[src/rtl/pedal_ctrl_fsm.sv]
// Pedal controller: INIT/PLAY/SET level editor with an optional RECD/LOOP looper sequencer.
// The looper states and its address/length counters are built only when PEDAL_LOOPER_EN is defined.
module pedal_ctrl_fsm #(
   parameter int N_EFF  = 8,
   parameter int LVL_W  = 3,
   parameter int SAT    = 0,
   parameter int ADDR_W = 16
) (
   input  logic                     i_clk,
   input  logic                     i_rst,
   input  logic                     i_init_done,
   input  logic                     i_key_0,
   input  logic                     i_key_1,
   input  logic                     i_key_2,
   input  logic [$clog2(N_EFF):0]   i_sel,
   input  logic                     i_tick,
   output logic [2:0]               o_state,
   output logic [N_EFF*LVL_W-1:0]   o_levels,
   output logic                     o_cfg_upd,
   output logic                     o_rec_en,
   output logic                     o_play_en,
   output logic [ADDR_W-1:0]        o_loop_addr,
   output logic [ADDR_W:0]          o_loop_len
);

   localparam int SEL_W = $clog2(N_EFF) + 1;
   localparam logic [LVL_W-1:0] LVL_MAX = '1;

   typedef enum logic [2:0] {
      ST_INIT = 3'd0,
      ST_PLAY = 3'd1,
      ST_SET  = 3'd2,
      ST_RECD = 3'd3,
      ST_LOOP = 3'd4
   } state_t;

   state_t state, state_nxt;

   logic [N_EFF-1:0][LVL_W-1:0] lvl, lvl_nxt;
   logic                        cfg_upd, upd_nxt;

`ifdef PEDAL_LOOPER_EN
   logic [ADDR_W-1:0] addr, addr_nxt;
   logic [ADDR_W:0]   len, len_nxt;
   logic [ADDR_W:0]   rec_cnt;

   // Samples recorded including a tick in this cycle; MSB set means the buffer is full.
   assign rec_cnt = {1'b0, addr} + {{ADDR_W{1'b0}}, i_tick};
`else
   logic looper_unused;
   assign looper_unused = ^{i_key_1, i_tick};
`endif

   always_ff @(posedge i_clk or posedge i_rst) begin
      if (i_rst) state <= ST_INIT;
      else       state <= state_nxt;
   end

   always_comb begin
      state_nxt = state;
      case (state)
         ST_INIT: if (i_init_done) state_nxt = ST_PLAY;
         ST_PLAY: begin
            if (i_key_2) state_nxt = ST_SET;
`ifdef PEDAL_LOOPER_EN
            else if (i_key_1) state_nxt = ST_RECD;
`endif
         end
         ST_SET:  if (i_key_2) state_nxt = ST_PLAY;
`ifdef PEDAL_LOOPER_EN
         ST_RECD: begin
            if (rec_cnt[ADDR_W])  state_nxt = ST_LOOP;
            else if (i_key_1)     state_nxt = (rec_cnt == '0) ? ST_PLAY : ST_LOOP;
         end
         ST_LOOP: if (i_key_1) state_nxt = ST_PLAY;
`endif
         default: state_nxt = ST_INIT;
      endcase
   end

   always_comb begin
      lvl_nxt = lvl;
      upd_nxt = 1'b0;
      if (state == ST_SET && i_key_0) begin
         for (int unsigned k = 0; k < N_EFF; k++) begin
            if (i_sel == SEL_W'(k)) begin
               if (lvl[k] != LVL_MAX) begin
                  lvl_nxt[k] = lvl[k] + LVL_W'(1);
                  upd_nxt    = 1'b1;
               end else if (SAT == 0) begin
                  lvl_nxt[k] = '0;
                  upd_nxt    = 1'b1;
               end
            end
         end
      end
   end

   always_ff @(posedge i_clk or posedge i_rst) begin
      if (i_rst) begin
         lvl     <= '0;
         cfg_upd <= 1'b0;
      end else begin
         lvl     <= lvl_nxt;
         cfg_upd <= upd_nxt;
      end
   end

`ifdef PEDAL_LOOPER_EN
   always_comb begin
      addr_nxt = addr;
      len_nxt  = len;
      case (state)
         ST_RECD: begin
            if (rec_cnt[ADDR_W] || i_key_1) begin
               addr_nxt = '0;
               if (rec_cnt != '0) len_nxt = rec_cnt;
            end else begin
               addr_nxt = rec_cnt[ADDR_W-1:0];
            end
         end
         ST_LOOP: begin
            if (i_key_1)
               addr_nxt = '0;
            else if (i_tick)
               addr_nxt = ({1'b0, addr} == len - (ADDR_W+1)'(1)) ? '0 : addr + ADDR_W'(1);
         end
         default: addr_nxt = '0;
      endcase
   end

   always_ff @(posedge i_clk or posedge i_rst) begin
      if (i_rst) begin
         addr <= '0;
         len  <= '0;
      end else begin
         addr <= addr_nxt;
         len  <= len_nxt;
      end
   end
`endif

   always_comb begin
      o_state   = state;
      o_levels  = lvl;
      o_cfg_upd = cfg_upd;
`ifdef PEDAL_LOOPER_EN
      o_rec_en    = (state == ST_RECD);
      o_play_en   = (state == ST_LOOP);
      o_loop_addr = addr;
      o_loop_len  = len;
`else
      o_rec_en    = 1'b0;
      o_play_en   = 1'b0;
      o_loop_addr = '0;
      o_loop_len  = '0;
`endif
   end

endmodule

[config.mk]
export PLATFORM = asap7
export DESIGN_NAME = pedal_ctrl_fsm
export DESIGN_NICKNAME = d
export VERILOG_FILES = /design/src/rtl/pedal_ctrl_fsm.sv
export SDC_FILE = /design/constraint.sdc
export NUM_CORES = 1
export LEC_CHECK = 0
export ABC_CLOCK_PERIOD_IN_PS = 290
export BUFFER_PORTS_ARGS = -buffer_cell BUFx4_ASAP7_75t_R
export CORE_MARGIN = 1
export CORE_UTILIZATION = 53
export CORNER = BC
export CTS_CLUSTER_SIZE = 8
export DETAILED_ROUTE_END_ITERATION = 6
export GPL_ROUTABILITY_DRIVEN = 0
export GPL_TIMING_DRIVEN = 1
export PLACE_DENSITY = 0.87
export SETUP_SLACK_MARGIN = 40.0
export SYNTH_ARGS = -nofsm -noshare
export SYNTH_HDL_FRONTEND = slang
export SYNTH_SLANG_ARGS = --single-unit
[constraint.sdc]
# times in ps, capacitances in fF
create_clock -name i_clk -period 290 [get_ports i_clk]
set_input_delay 72.5 -clock i_clk [delete_from_list [all_inputs] [get_ports i_clk]]
set_output_delay 72.5 -clock i_clk [all_outputs]
set_load 0.5 [all_outputs]
* Yosys cells after proc, flatten, opt, wreduce, memory -nomap -nowiden *
Index checks and enable logic that the tools add are counted.

cells by class
  add/sub/neg operators = 8
  equal/unequal tests = 20
  multiplexer cells = 21
  reduce and logical (&&, ||, !) cells = 12

operators by type and width
  kind                                           count
  two-way mux 3 bit                              11
  adder 3 x 1 -> 3 bit, second input constant    8
  != test 3 bit, second input constant           8
  == test 4 x 3 -> 1 bit, second input constant  4
  AND reduction 2 bit                            8
  two-way mux 1 bit                              9
  one-hot mux 3 bit (3 select lines)             1
  == test 4 x 2 -> 1 bit, second input constant  2
  != test 2 bit, second input constant           3
  == test 4 x 1 -> 1 bit, second input constant  1
  logical NOT 4 bit                              1
  == test 3 x 1 -> 1 bit, second input constant  1
  == test 3 x 2 -> 1 bit, second input constant  1
  logical NOT 3 bit                              1
  AND reduction 3 bit                            1
  logical AND 1 bit                              1

storage, ports and cells
  register bits after elaboration = 28
  input bits = 11
  output and inout bits = 63
  word-level logic and storage cells = 71

* Logic depth before layout (Yosys ltp) *
Gate-level depths: netlist of run 1.

  depth in word-level cells = 10
  mapped depth = 5
  depth with buffers taken out = 4

* Worst setup path after synthesis of run 1 *
No wires, ideal clock.

  kind = input port to flip-flop
  start point = input i_key_0
  end point = register lvl (netlist bit o_levels[22])
  setup time = 14.7 ps
  data arrival time = 174.4 ps
  required time = 275.3 ps
  setup slack = 100.9 ps
  cell stages on the path = 5
  path buffers = 1
  cells stage by stage = INVx1 OR4x1 BUFx3 OR3x1 XNOR2x2

on the way
  cells in the longest elaborated chain, start to end = 2

ends and longest elaborated chain
  element                               RTL line  RTL
  start, declared                       12        input logic i_key_0,
  logical AND 1 bit                     84        if (state == ST_SET && i_key_0) begin
  AND reduction 2 bit (no source line)  -
  end signal, assigned                  104       lvl <= lvl_nxt;
  end, declared                         39        logic [N_EFF-1:0][LVL_W-1:0] lvl, lvl_nxt;

No other way between the ends.
A chain may end at the register's enable or synchronous reset.

* Worst setup path after layout of run 1 *
  start point = register state[1], in the netlist o_state[1]
  end point = output o_state[1]

RTL lines
  element                 RTL line  RTL
  start, declared         37        state_t state, state_nxt;
  start signal, assigned  56        else state <= state_nxt;
  end, declared           17        output logic [2:0] o_state,

No word-level cell between the ends.

==> run_results.csv, run 1 <==
group,metric,value,unit
power,powerDensity,16100,nW/um2
synthesis,ys_types,19,
finish,final_nets,236,
synthesis,syn_area,21.9,um2
critical_path,cpMaxStageDelayCell,"DFFASRHQNx1",
routing,m4_length,44,um
finish,nFillCells,222,
clock_network,numCtsBuffers,3,
finish,drive_above_1_share,25.9,%
clock_network,hold_buffers,0,
power,ir_drop,4.88,mV
timing,fin_skew,3.33,ps
power,finalPower,0.434,mW
clock_network,htreeDepth,1,
critical_path,cp.depth,2,
clock_network,cts_resized,0,
floorplan,start_util,55.3,%
routing,routed_via_density,5.03,
critical_path,setup.worst_path.class,"flip-flop to output pin",
critical_path,crit_start,"o_state[1]",
finish,areaGrowthSynthToFinish,22.9,%
power,p_seq_share,45.7,%
synthesis,yosysWarnings,1,
timing,setup_violations,0,
clock_network,post-cts-setup-buffers,0,
place,placed_area,26.6,um2
timing,hold_viol,0,
critical_path,slowest_delay,56,ps
critical_path,cp_max_fo,5,
critical_path,crit_family,"flip-flops",
synthesis,synth_area_per_cell,0.135,um2
finish,final_area,26.9,um2
critical_path,worstSetupEndpoint,"o_state[1]",
power,p_comb_share,40.8,%
power,p_clk_share,13.6,%
critical_path,worst-path-buf-inv,2,
synthesis,synth_cells,162,
power,leakagePower,12.8,nW
routing,finalWirelength,347,um
timing,finalCriticalPeriod,203,ps
critical_path,cp-end-kind,"output pin",
floorplan,coreArea,39.6,um2
min_path,hold_class,"flip-flop to flip-flop",
critical_path,worstPathArrival,130,ps
power,p_int,0.293,mW
timing,setup_tns,0,ps
finish,multiInputGateArea,7.19,um2
floorplan,die_w,8.43,um
critical_path,rrSetupSlack,100,ps
clock_network,cts_tree,"built",
power,sw_frac_of_total,32.5,%
floorplan,die_y,8.43,um
routing,maxUsedRoutingLayer,"M5",
place,place_hpwl,287,um
timing,rsz0062_at_grt,"no",
outcome,status,"completed",
synthesis,yosysSeqAreaShare,46.7,%
routing,m2Wirelength,112,um
run,drv_cap,0,
routing,wl_m3,148,um
timing,slew_headroom,48.4,%
power,p_sw,0.141,mW
routing,first_pass_iters,2,
global_routing,grt_pass1_vias,1356,
synthesis,yosysTopAreaCell,"DFFASRHQNx1",
clock_network,worstSkewPairLatency,37,ps
routing,drtIter0Drc,21,
critical_path,rr_endpoint,"o_levels[17]",
critical_path,path_cells,"INVx1 -> BUFx4",
synthesis,synth_top_area_share,46.7,%
timing,maxSlewViolCount,0,
global_routing,grt_pass1_wl,572,um
critical_path,timing.rr.start,"o_state[0]",
global_routing,grt_overflow_total,0,
timing,clock.fmax,4930,MHz
clock_network,clock_path_buffers,2,
floorplan,io_pins,74,
floorplan,dieArea,71.0,um2
finish,diodes,0,
timing,period_share,70.0,%
clock_network,clk_pin_slew,32,ps
routing,drc,0,
place,port_buffers,35,
floorplan,rows,23,
routing,via_count,1357,
routing,ant_nets,0,
finish,regArea,10.2,um2
clock_network,cts_sinks,27,
critical_path,critPathRequiredTime,218,ps
synthesis,synth.area.top_cells,"DFFASRHQNx1 (47%), BUFx2 (12%), XNOR2x1 (7.2%)",
critical_path,rr_worst_depth,4,
clock_network,clk_root_buffer_cell,"BUFx2",
global_routing,grtUsageTotal,6.43,%
global_routing,grt_start_max_net_pins,28,
timing,worst_slew_pin_slew,165,ps
synthesis,synth_seq_cells,27,
critical_path,startpoint_type,"flip-flop",
routing,avgRoutedWirePerCell,1.29,um
-- Yosys cell counts --
master / number
BUFx6f: 1
TIELOx1: 1
OR5x1: 2
NAND2x1: 1
AND2x2: 7
INVx4: 1
BUFx2: 36
XNOR2x1: 9
TIEHIx1: 1
OR4x1: 10
OAI21x1: 6
DFFASRHQNx1: 27
OR3x1: 11
INVx1: 33
BUFx3: 1
OA21x2: 2
XNOR2x2: 9
AND3x1: 2
AO21x1: 2
-- routing by layer --
metal	track usage, %	vias up
M7	0	-
M6	0	0
M5	4.22	0
M4	3.54	42
M3	11.4	98
M2	13.0	708
M1	-	509
-- power groups by stage --
stage	combinational [mW]	sequential, mW	clock [mW]
final	0.177	0.198	0.0590
after global routing	0.186	0.202	0.0630
after CTS	0.178	0.198	0.0598
after detailed placement	0.178	0.202	0
after global placement	0.175	0.202	0
after floorplan	0.115	0.198	0
-- worst min-delay path: cells and delay by family (launching register included) --
kind	cells	cell delay [ps]
DFF	1	42
xor gates and xnor gates	1	7
buffers and inverters	1	9
-- how the worst min path moves through the flow --
stage,from,end,slack [ps],cells after the start
after floorplan,o_levels[11],o_levels[11],41,2
after global placement,o_levels[2],o_levels[2],42,2
after detailed placement,o_levels[5],o_levels[5],42,2
after CTS,o_levels[5],o_levels[5],42,2
after global routing,o_levels[14],o_levels[14],44,2
final,o_levels[2],o_levels[2],42,2
-- through the flow --
stage / hold slack [ps] / cells / setup slack, ps / utilization (%)
after floorplan: 40.9 / 223 / 101 / -
after global placement: 41.5 / 266 / 64.4 / 67.3
after detailed placement: 41.8 / 266 / 64.4 / 67.3
after CTS: 42.1 / 270 / 87.6 / 68.0
after global routing: 43.6 / 270 / 81.4 / 68.0
final: 41.8 / 270 / 87.0 / 68.0
-- area by class of cell --
type                            count  area share [%]
Tap cell                           46            4.98
Inverter                           34            5.69
Sequential cell                    27            38.0
Multi-Input combinational cell     61            26.7
Timing Repair Buffer               35            13.3
Clock buffer                        4            1.08
Tie cell                           63            10.2
-- placed cells by master (no fill, tap or decap) --
cell type    instances
AND2x2               7
AND3x1               2
AO21x1               2
BUFx2                4
BUFx4               35
DFFASRHQNx1         27
INVx1               33
INVx4                1
NAND2x1              1
OA21x2               2
OAI21x1              6
OR3x1               11
OR4x1               10
OR5x1                2
TIEHIx1             27
TIELOx1             36
XNOR2x1              9
XNOR2x2              9
-- kinds of logic after synthesis --
family                    count (synthesis)  synth area share (%)
AOI/OAI and AO/OA                        10                  4.93
other                                     2                 0.399
and+or+nand+nor                          33                  14.1
xor gates and xnor gates                 18                  13.8
buffers and inverters                    72                  20.0
DFF                                      27                  46.7
-- sequential cells by signal (all words and copies together) (netlist names) --
register	count
o_cfg_upd	1
o_levels	24
o_state	2
No activity file was read; power rests on OpenSTA's default activity.
==> run 2: changes to the inputs <==
--- a/config.mk
+++ b/config.mk
@@ -5,16 +5,16 @@
 export SDC_FILE = /design/constraint.sdc
 export NUM_CORES = 1
 export LEC_CHECK = 0
-export ABC_CLOCK_PERIOD_IN_PS = 290
+export ABC_CLOCK_PERIOD_IN_PS = 200
 export BUFFER_PORTS_ARGS = -buffer_cell BUFx4_ASAP7_75t_R
 export CORE_MARGIN = 1
-export CORE_UTILIZATION = 53
+export CORE_UTILIZATION = 49
 export CORNER = BC
 export CTS_CLUSTER_SIZE = 8
 export DETAILED_ROUTE_END_ITERATION = 6
 export GPL_ROUTABILITY_DRIVEN = 0
 export GPL_TIMING_DRIVEN = 1
-export PLACE_DENSITY = 0.87
+export PLACE_DENSITY = 0.81
 export SETUP_SLACK_MARGIN = 40.0
 export SYNTH_ARGS = -nofsm -noshare
 export SYNTH_HDL_FRONTEND = slang
==> constraint.sdc (replaced) <==
# times in ps, capacitances in fF
create_clock -name i_clk -period 200 [get_ports i_clk]
set_input_delay 50 -clock i_clk [delete_from_list [all_inputs] [get_ports i_clk]]
set_output_delay 50 -clock i_clk [all_outputs]
set_load 0.5 [all_outputs]
==> run 2 against run 1 <==
Net effect: final cell count rose by 18%; critical path depth up 3; sequential share of layout area decreased by 5.8 points; global-route usage up 0.15 points; count of clock-buffer cells in the layout unchanged; die area up 6.2%; clock power increased by 46%; total power up 74%; setup slack got worse by 66 ps; critical endpoint is now o_levels[22]; largest cell class unchanged; highest routed layer unchanged.
==> run_results.csv, run 2 (synthesized netlist as in run 1, its figures left out) <==
group,metric,value,unit
clock_network,cts_sinks,27,
power,finalPower,0.754,mW
finish,areaGrowthSynthToFinish,45.1,%
global_routing,grt_overflow_total,0,
global_routing,grtUsageTotal,6.57,%
critical_path,path_cells,"INVx4 -> OR4x1 -> BUFx6f -> OR3x1 -> XNOR2x2",
power,powerDensity,23700,nW/um2
power,p_int,0.515,mW
critical_path,crit_family,"flip-flops",
routing,first_pass_iters,2,
finish,final_common_cell,"BUFx3",
critical_path,setup.worst_path.class,"flip-flop to flip-flop",
finish,regArea,10.2,um2
clock_network,clk_pin_slew,31,ps
timing,worst_slew_pin_slew,60.6,ps
power,p_seq_share,35.8,%
timing,maxSlewViolCount,0,
finish,final_nets,282,
global_routing,grt_start_max_net_pins,28,
routing,via_count,1588,
power,p_comb_share,52.8,%
floorplan,die_w,8.69,um
routing,ant_nets,0,
finish,mostFrequentLayoutCells,"BUFx3 (44), TIELOx1 (36), DFFASRHQNx1 (27), TIEHIx1 (27), INVx1 (23)",
timing,hold_viol,0,
finish,multiInputGateArea,7.19,um2
timing,setup_tns,0,ps
finish,drive_above_1_share,42.2,%
floorplan,dieArea,75.4,um2
clock_network,cts_tree,"built",
floorplan,coreArea,43.0,um2
routing,wl_m3,202,um
place,port_buffers,35,
critical_path,cp-end-kind,"flip-flop",
finish,diodes,0,
routing,avgRoutedWirePerCell,1.29,um
routing,m4_length,51,um
routing,drc,0,
power,ir_drop,4.71,mV
timing,slew_headroom,81.0,%
timing,setup_violations,0,
critical_path,cpMaxStageDelayCell,"DFFASRHQNx1",
timing,period_share,89.4,%
global_routing,grt_pass1_wl,641,um
timing,finalCriticalPeriod,179,ps
clock_network,numCtsBuffers,3,
finish,largest_register_ffs,24,
global_routing,grt_pass1_vias,1531,
finish,final_cells,318,
clock_network,hold_buffers,0,
run,drv_cap,0,
routing,maxUsedRoutingLayer,"M5",
place,placed_cells,271,
outcome,status,"completed",
critical_path,cp_max_fo,9,
timing,clock.fmax,5590,MHz
critical_path,startpoint_type,"flip-flop",
finish,nFillCells,239,
power,sw_frac_of_total,31.7,%
clock_network,htreeDepth,1,
critical_path,rrSetupSlack,21,ps
routing,routed_via_density,4.99,
routing,drtIter0Drc,19,
min_path,hold_class,"input pin to flip-flop",
place,place_hpwl,294,um
power,p_sw,0.239,mW
critical_path,critPathRequiredTime,225,ps
routing,m2Wirelength,127,um
floorplan,io_pins,74,
timing,rsz0062_at_grt,"yes",
routing,finalWirelength,410,um
critical_path,worstPathArrival,204,ps
clock_network,worstSkewPairLatency,37,ps
power,leakagePower,18.5,nW
critical_path,slowest_delay,57,ps
floorplan,start_util,50.9,%
timing,fin_skew,2.67,ps
clock_network,clk_root_buffer_cell,"BUFx2",
floorplan,die_y,8.69,um
floorplan,rows,24,
critical_path,worst-path-buf-inv,2,
power,p_clk_share,11.4,%
clock_network,clock_path_buffers,2,
-- run 2: cell types whose count changed in the layout (fill, tap and decap cells not counted) --
| cell | delta |
|---|---|
| INVx1 | -10 |
| BUFx3 | +44 |
| BUFx4f | +20 |
| BUFx6f | +7 |
| INVx2 | +10 |
| BUFx4 | -25 |
-- run 2: through the flow --
stage               util, %  worst slack, ps  hold WS (ps)  area, um2
detailed placement     62.7             9.31          41.8       27.0
finish                 73.8             21.2          25.3       31.8
CTS                    71.2             23.8          24.5       30.6
global route           73.8             19.7          23.0       31.8
floorplan                 -             32.9          40.9       24.6
global placement       62.7             10.8          41.5       27.0
-- run 2: path summary, 6_finish.rpt --
| kind | cells after the start | start | endpoint |
|---|---|---|---|
| max in group asynchronous | 3 | i_rst | o_state[1] |
| setup reg to reg | 5 | o_state[0] | o_levels[22] |
| min in group asynchronous | 3 | i_rst | o_levels[4] |
| hold / removal | 2 | i_key_0 | o_cfg_upd |
| hold reg to reg | 2 | o_levels[7] | o_levels[8] |
| setup / recovery | 5 | o_state[0] | o_levels[22] |
-- run 2: metal layers --
metal,track usage [%],up-vias
M7,0,-
M6,0,0
M5,3.79,0
M4,3.08,41
M3,13.7,113
M2,11.7,830
M1,-,604
-- run 2: cell type report --
class / count / share of cell area [%]
tie cells: 63 / 8.67
repair buffers: 81 / 25.9
flip-flops and latches: 27 / 32.2
clock buffers: 4 / 0.918
well taps: 48 / 4.41
inverters: 34 / 5.28
multi-input cells: 61 / 22.6
-- run 2: what timing repair did --
item                       in CTS  in global routing
pin swaps                      12                  4
gates cloned                    1                  0
setup buffers                  32                 10
resized for setup              30                 13
setup endpoints to repair      45                 50
-- run 2: power groups by stage --
stage,sequential [mW],combinational [mW],clock (mW)
finish,0.270,0.398,0.0859
detailed placement,0.294,0.261,0
CTS,0.269,0.374,0.0876
global route,0.274,0.414,0.0932
floorplan,0.287,0.168,0
global placement,0.292,0.258,0
-- run 2: worst reg2reg max path: stages (launching register included) --
cell         delay, ps
DFFASRHQNx1         57
INVx4               10
OR4x1               33
BUFx6f              19
OR3x1               27
XNOR2x2             22
==> run 3: changes to the inputs <==
--- a/config.mk
+++ b/config.mk
@@ -14,8 +14,9 @@
 export DETAILED_ROUTE_END_ITERATION = 6
 export GPL_ROUTABILITY_DRIVEN = 0
 export GPL_TIMING_DRIVEN = 1
-export PLACE_DENSITY = 0.81
-export SETUP_SLACK_MARGIN = 40.0
+export PLACE_DENSITY = 0.89
+export SETUP_SLACK_MARGIN = 50.0
+export SKIP_LAST_GASP = 1
 export SYNTH_ARGS = -nofsm -noshare
 export SYNTH_HDL_FRONTEND = slang
 export SYNTH_SLANG_ARGS = --single-unit
==> run 3 against run 2 <==
Net effect: count of clock-buffer cells in the layout stayed put; worst hold slack better by 0.28 ps; clock power grew 35%; die area unchanged; critical path type is now flip-flop to output pin; highest routed layer unchanged.
==> run_results.csv, run 3 (synthesized netlist as in run 1, its figures left out) <==
group,metric,value,unit
outcome,status,"completed",
power,sw_frac_of_total,30.8,%
clock_network,worstSkewPairLatency,37,ps
global_routing,grt_overflow_total,0,
routing,m2Wirelength,130,um
routing,routed_via_density,5.14,
critical_path,cp_max_fo,4,
global_routing,grt_start_max_net_pins,28,
global_routing,grt_pass1_wl,680,um
finish,final_common_cell,"BUFx3",
timing,rsz0062_at_grt,"yes",
floorplan,die_w,8.69,um
timing,hold_viol,0,
critical_path,timing.rr.start,"o_state[0]",
min_path,min_from,"i_key_0",
power,p_sw,0.251,mW
finish,mostFrequentLayoutCells,"BUFx3 (52), TIELOx1 (36), DFFASRHQNx1 (27), TIEHIx1 (27), INVx1 (23)",
floorplan,dieArea,75.4,um2
floorplan,rows,24,
timing,slew_headroom,80.1,%
floorplan,io_pins,74,
place,port_buffers,35,
timing,setup_violations,0,
power,p_int,0.565,mW
timing,fin_skew,3.28,ps
power,powerDensity,25100,nW/um2
floorplan,start_util,50.9,%
clock_network,clk_root_buffer_cell,"BUFx2",
routing,drtIter0Drc,22,
routing,first_pass_iters,2,
global_routing,grt_pass1_vias,1571,
power,p_seq_share,33.0,%
finish,areaGrowthSynthToFinish,48.8,%
critical_path,critPathRequiredTime,150,ps
power,leakagePower,19.5,nW
critical_path,startpoint_type,"flip-flop",
critical_path,worstSetupEndpoint,"o_state[0]",
place,place_hpwl,309,um
routing,m4_length,62,um
power,p_clk_share,14.2,%
timing,worst_slew_pin_slew,63.6,ps
run,drv_cap,0,
clock_network,clk_pin_slew,32,ps
timing,holdWs,25.6,ps
timing,finalCriticalPeriod,173,ps
critical_path,rr_worst_depth,5,
power,finalPower,0.817,mW
critical_path,setup.worst_path.class,"flip-flop to output pin",
critical_path,rr_endpoint,"o_levels[22]",
clock_network,cts_tree,"built",
routing,finalWirelength,455,um
global_routing,grtUsageTotal,7.02,%
routing,via_count,1670,
timing,clock.fmax,5780,MHz
routing,drc,0,
clock_network,clock_path_buffers,2,
clock_network,numCtsBuffers,3,
routing,ant_nets,0,
routing,avgRoutedWirePerCell,1.40,um
power,p_comb_share,52.8,%
timing,setup_tns,0,ps
timing,period_share,86.5,%
finish,largest_register_ffs,24,
finish,drive_above_1_share,43.7,%
floorplan,die_y,8.69,um
finish,diodes,0,
power,ir_drop,5.29,mV
finish,final_cells,325,
clock_network,cts_sinks,27,
critical_path,rrSetupSlack,27,ps
floorplan,coreArea,43.0,um2
critical_path,crit_start,"o_state[0]",
place,placed_cells,272,
routing,wl_m3,238,um
finish,final_nets,289,
min_path,hold_class,"input pin to flip-flop",
critical_path,worstPathArrival,123,ps
critical_path,cp-end-kind,"output pin",
timing,maxSlewViolCount,0,
clock_network,htreeDepth,1,
run 3: cell count changes in the layout (fill, tap and decap cells not counted), sizes merged:
cell / before / now
BUF: 85 / 92
run 3: area by class of cell:
| cell class | instances | area, um2 |
|---|---|---|
| well taps | 48 | 1.40 |
| clock buffers | 4 | 0.452 |
| flip-flops and latches | 27 | 10.2 |
| multi-input cells | 61 | 7.19 |
| repair buffers | 88 | 8.88 |
| inverters | 34 | 1.68 |
| fillers | 226 | 10.5 |
| tie cells | 63 | 2.76 |
run 3: how the worst min path moves through the flow:
stage | end | slack (ps) | cells past startpoint
global route | o_cfg_upd | 24 | 2
floorplan | o_levels[11] | 41 | 2
finish | o_cfg_upd | 26 | 2
detailed placement | o_levels[11] | 42 | 2
CTS | o_cfg_upd | 25 | 2
global placement | o_levels[5] | 42 | 2
run 3: per-stage QoR:
step | utilization [%] | area (um2) | setup WS (ps)
after global routing | 75.7 | 32.6 | 22.6
after global placement | 62.9 | 27.1 | 14.7
after CTS | 71.4 | 30.7 | 27.2
final | 75.7 | 32.6 | 27.0
after detailed placement | 62.9 | 27.1 | 14.2
after floorplan | - | 24.6 | 32.9
run 3: critical path, stage by stage (launching register included):
cell	delay, ps
DFFASRHQNx1	58
INVx4	10
BUFx4	18
run 3: power by group through the flow:
stage	clock (mW)	combinational, mW	sequential [mW]
2_1_floorplan	0	0.169	0.287
3_3_place_gp	0	0.260	0.292
3_5_place_dp	0	0.263	0.294
4_1_cts	0.117	0.371	0.271
5_1_grt	0.120	0.449	0.273
6_report	0.116	0.431	0.270
run 3: what timing repair did:
action                                 in CTS  in global routing
setup buffers                              29                 19
pin swaps                                   2                 16
endpoints found under the hold margin       0                  0
hold buffers                                0                  0
resized for setup                          40                  5
gates cloned                                0                  1
setup endpoints to repair                  51                 51
run 3: per-layer routing:
| layer | track usage [%] | vias up | share of wire [%] |
|---|---|---|---|
| M7 | 0 | - | 0 |
| M6 | 0 | 0 | 0 |
| M5 | 2.55 | 0 | 5.1 |
| M4 | 3.84 | 40 | 14 |
| M3 | 15.2 | 129 | 52 |
| M2 | 12.6 | 888 | 29 |
| M1 | - | 613 | - |
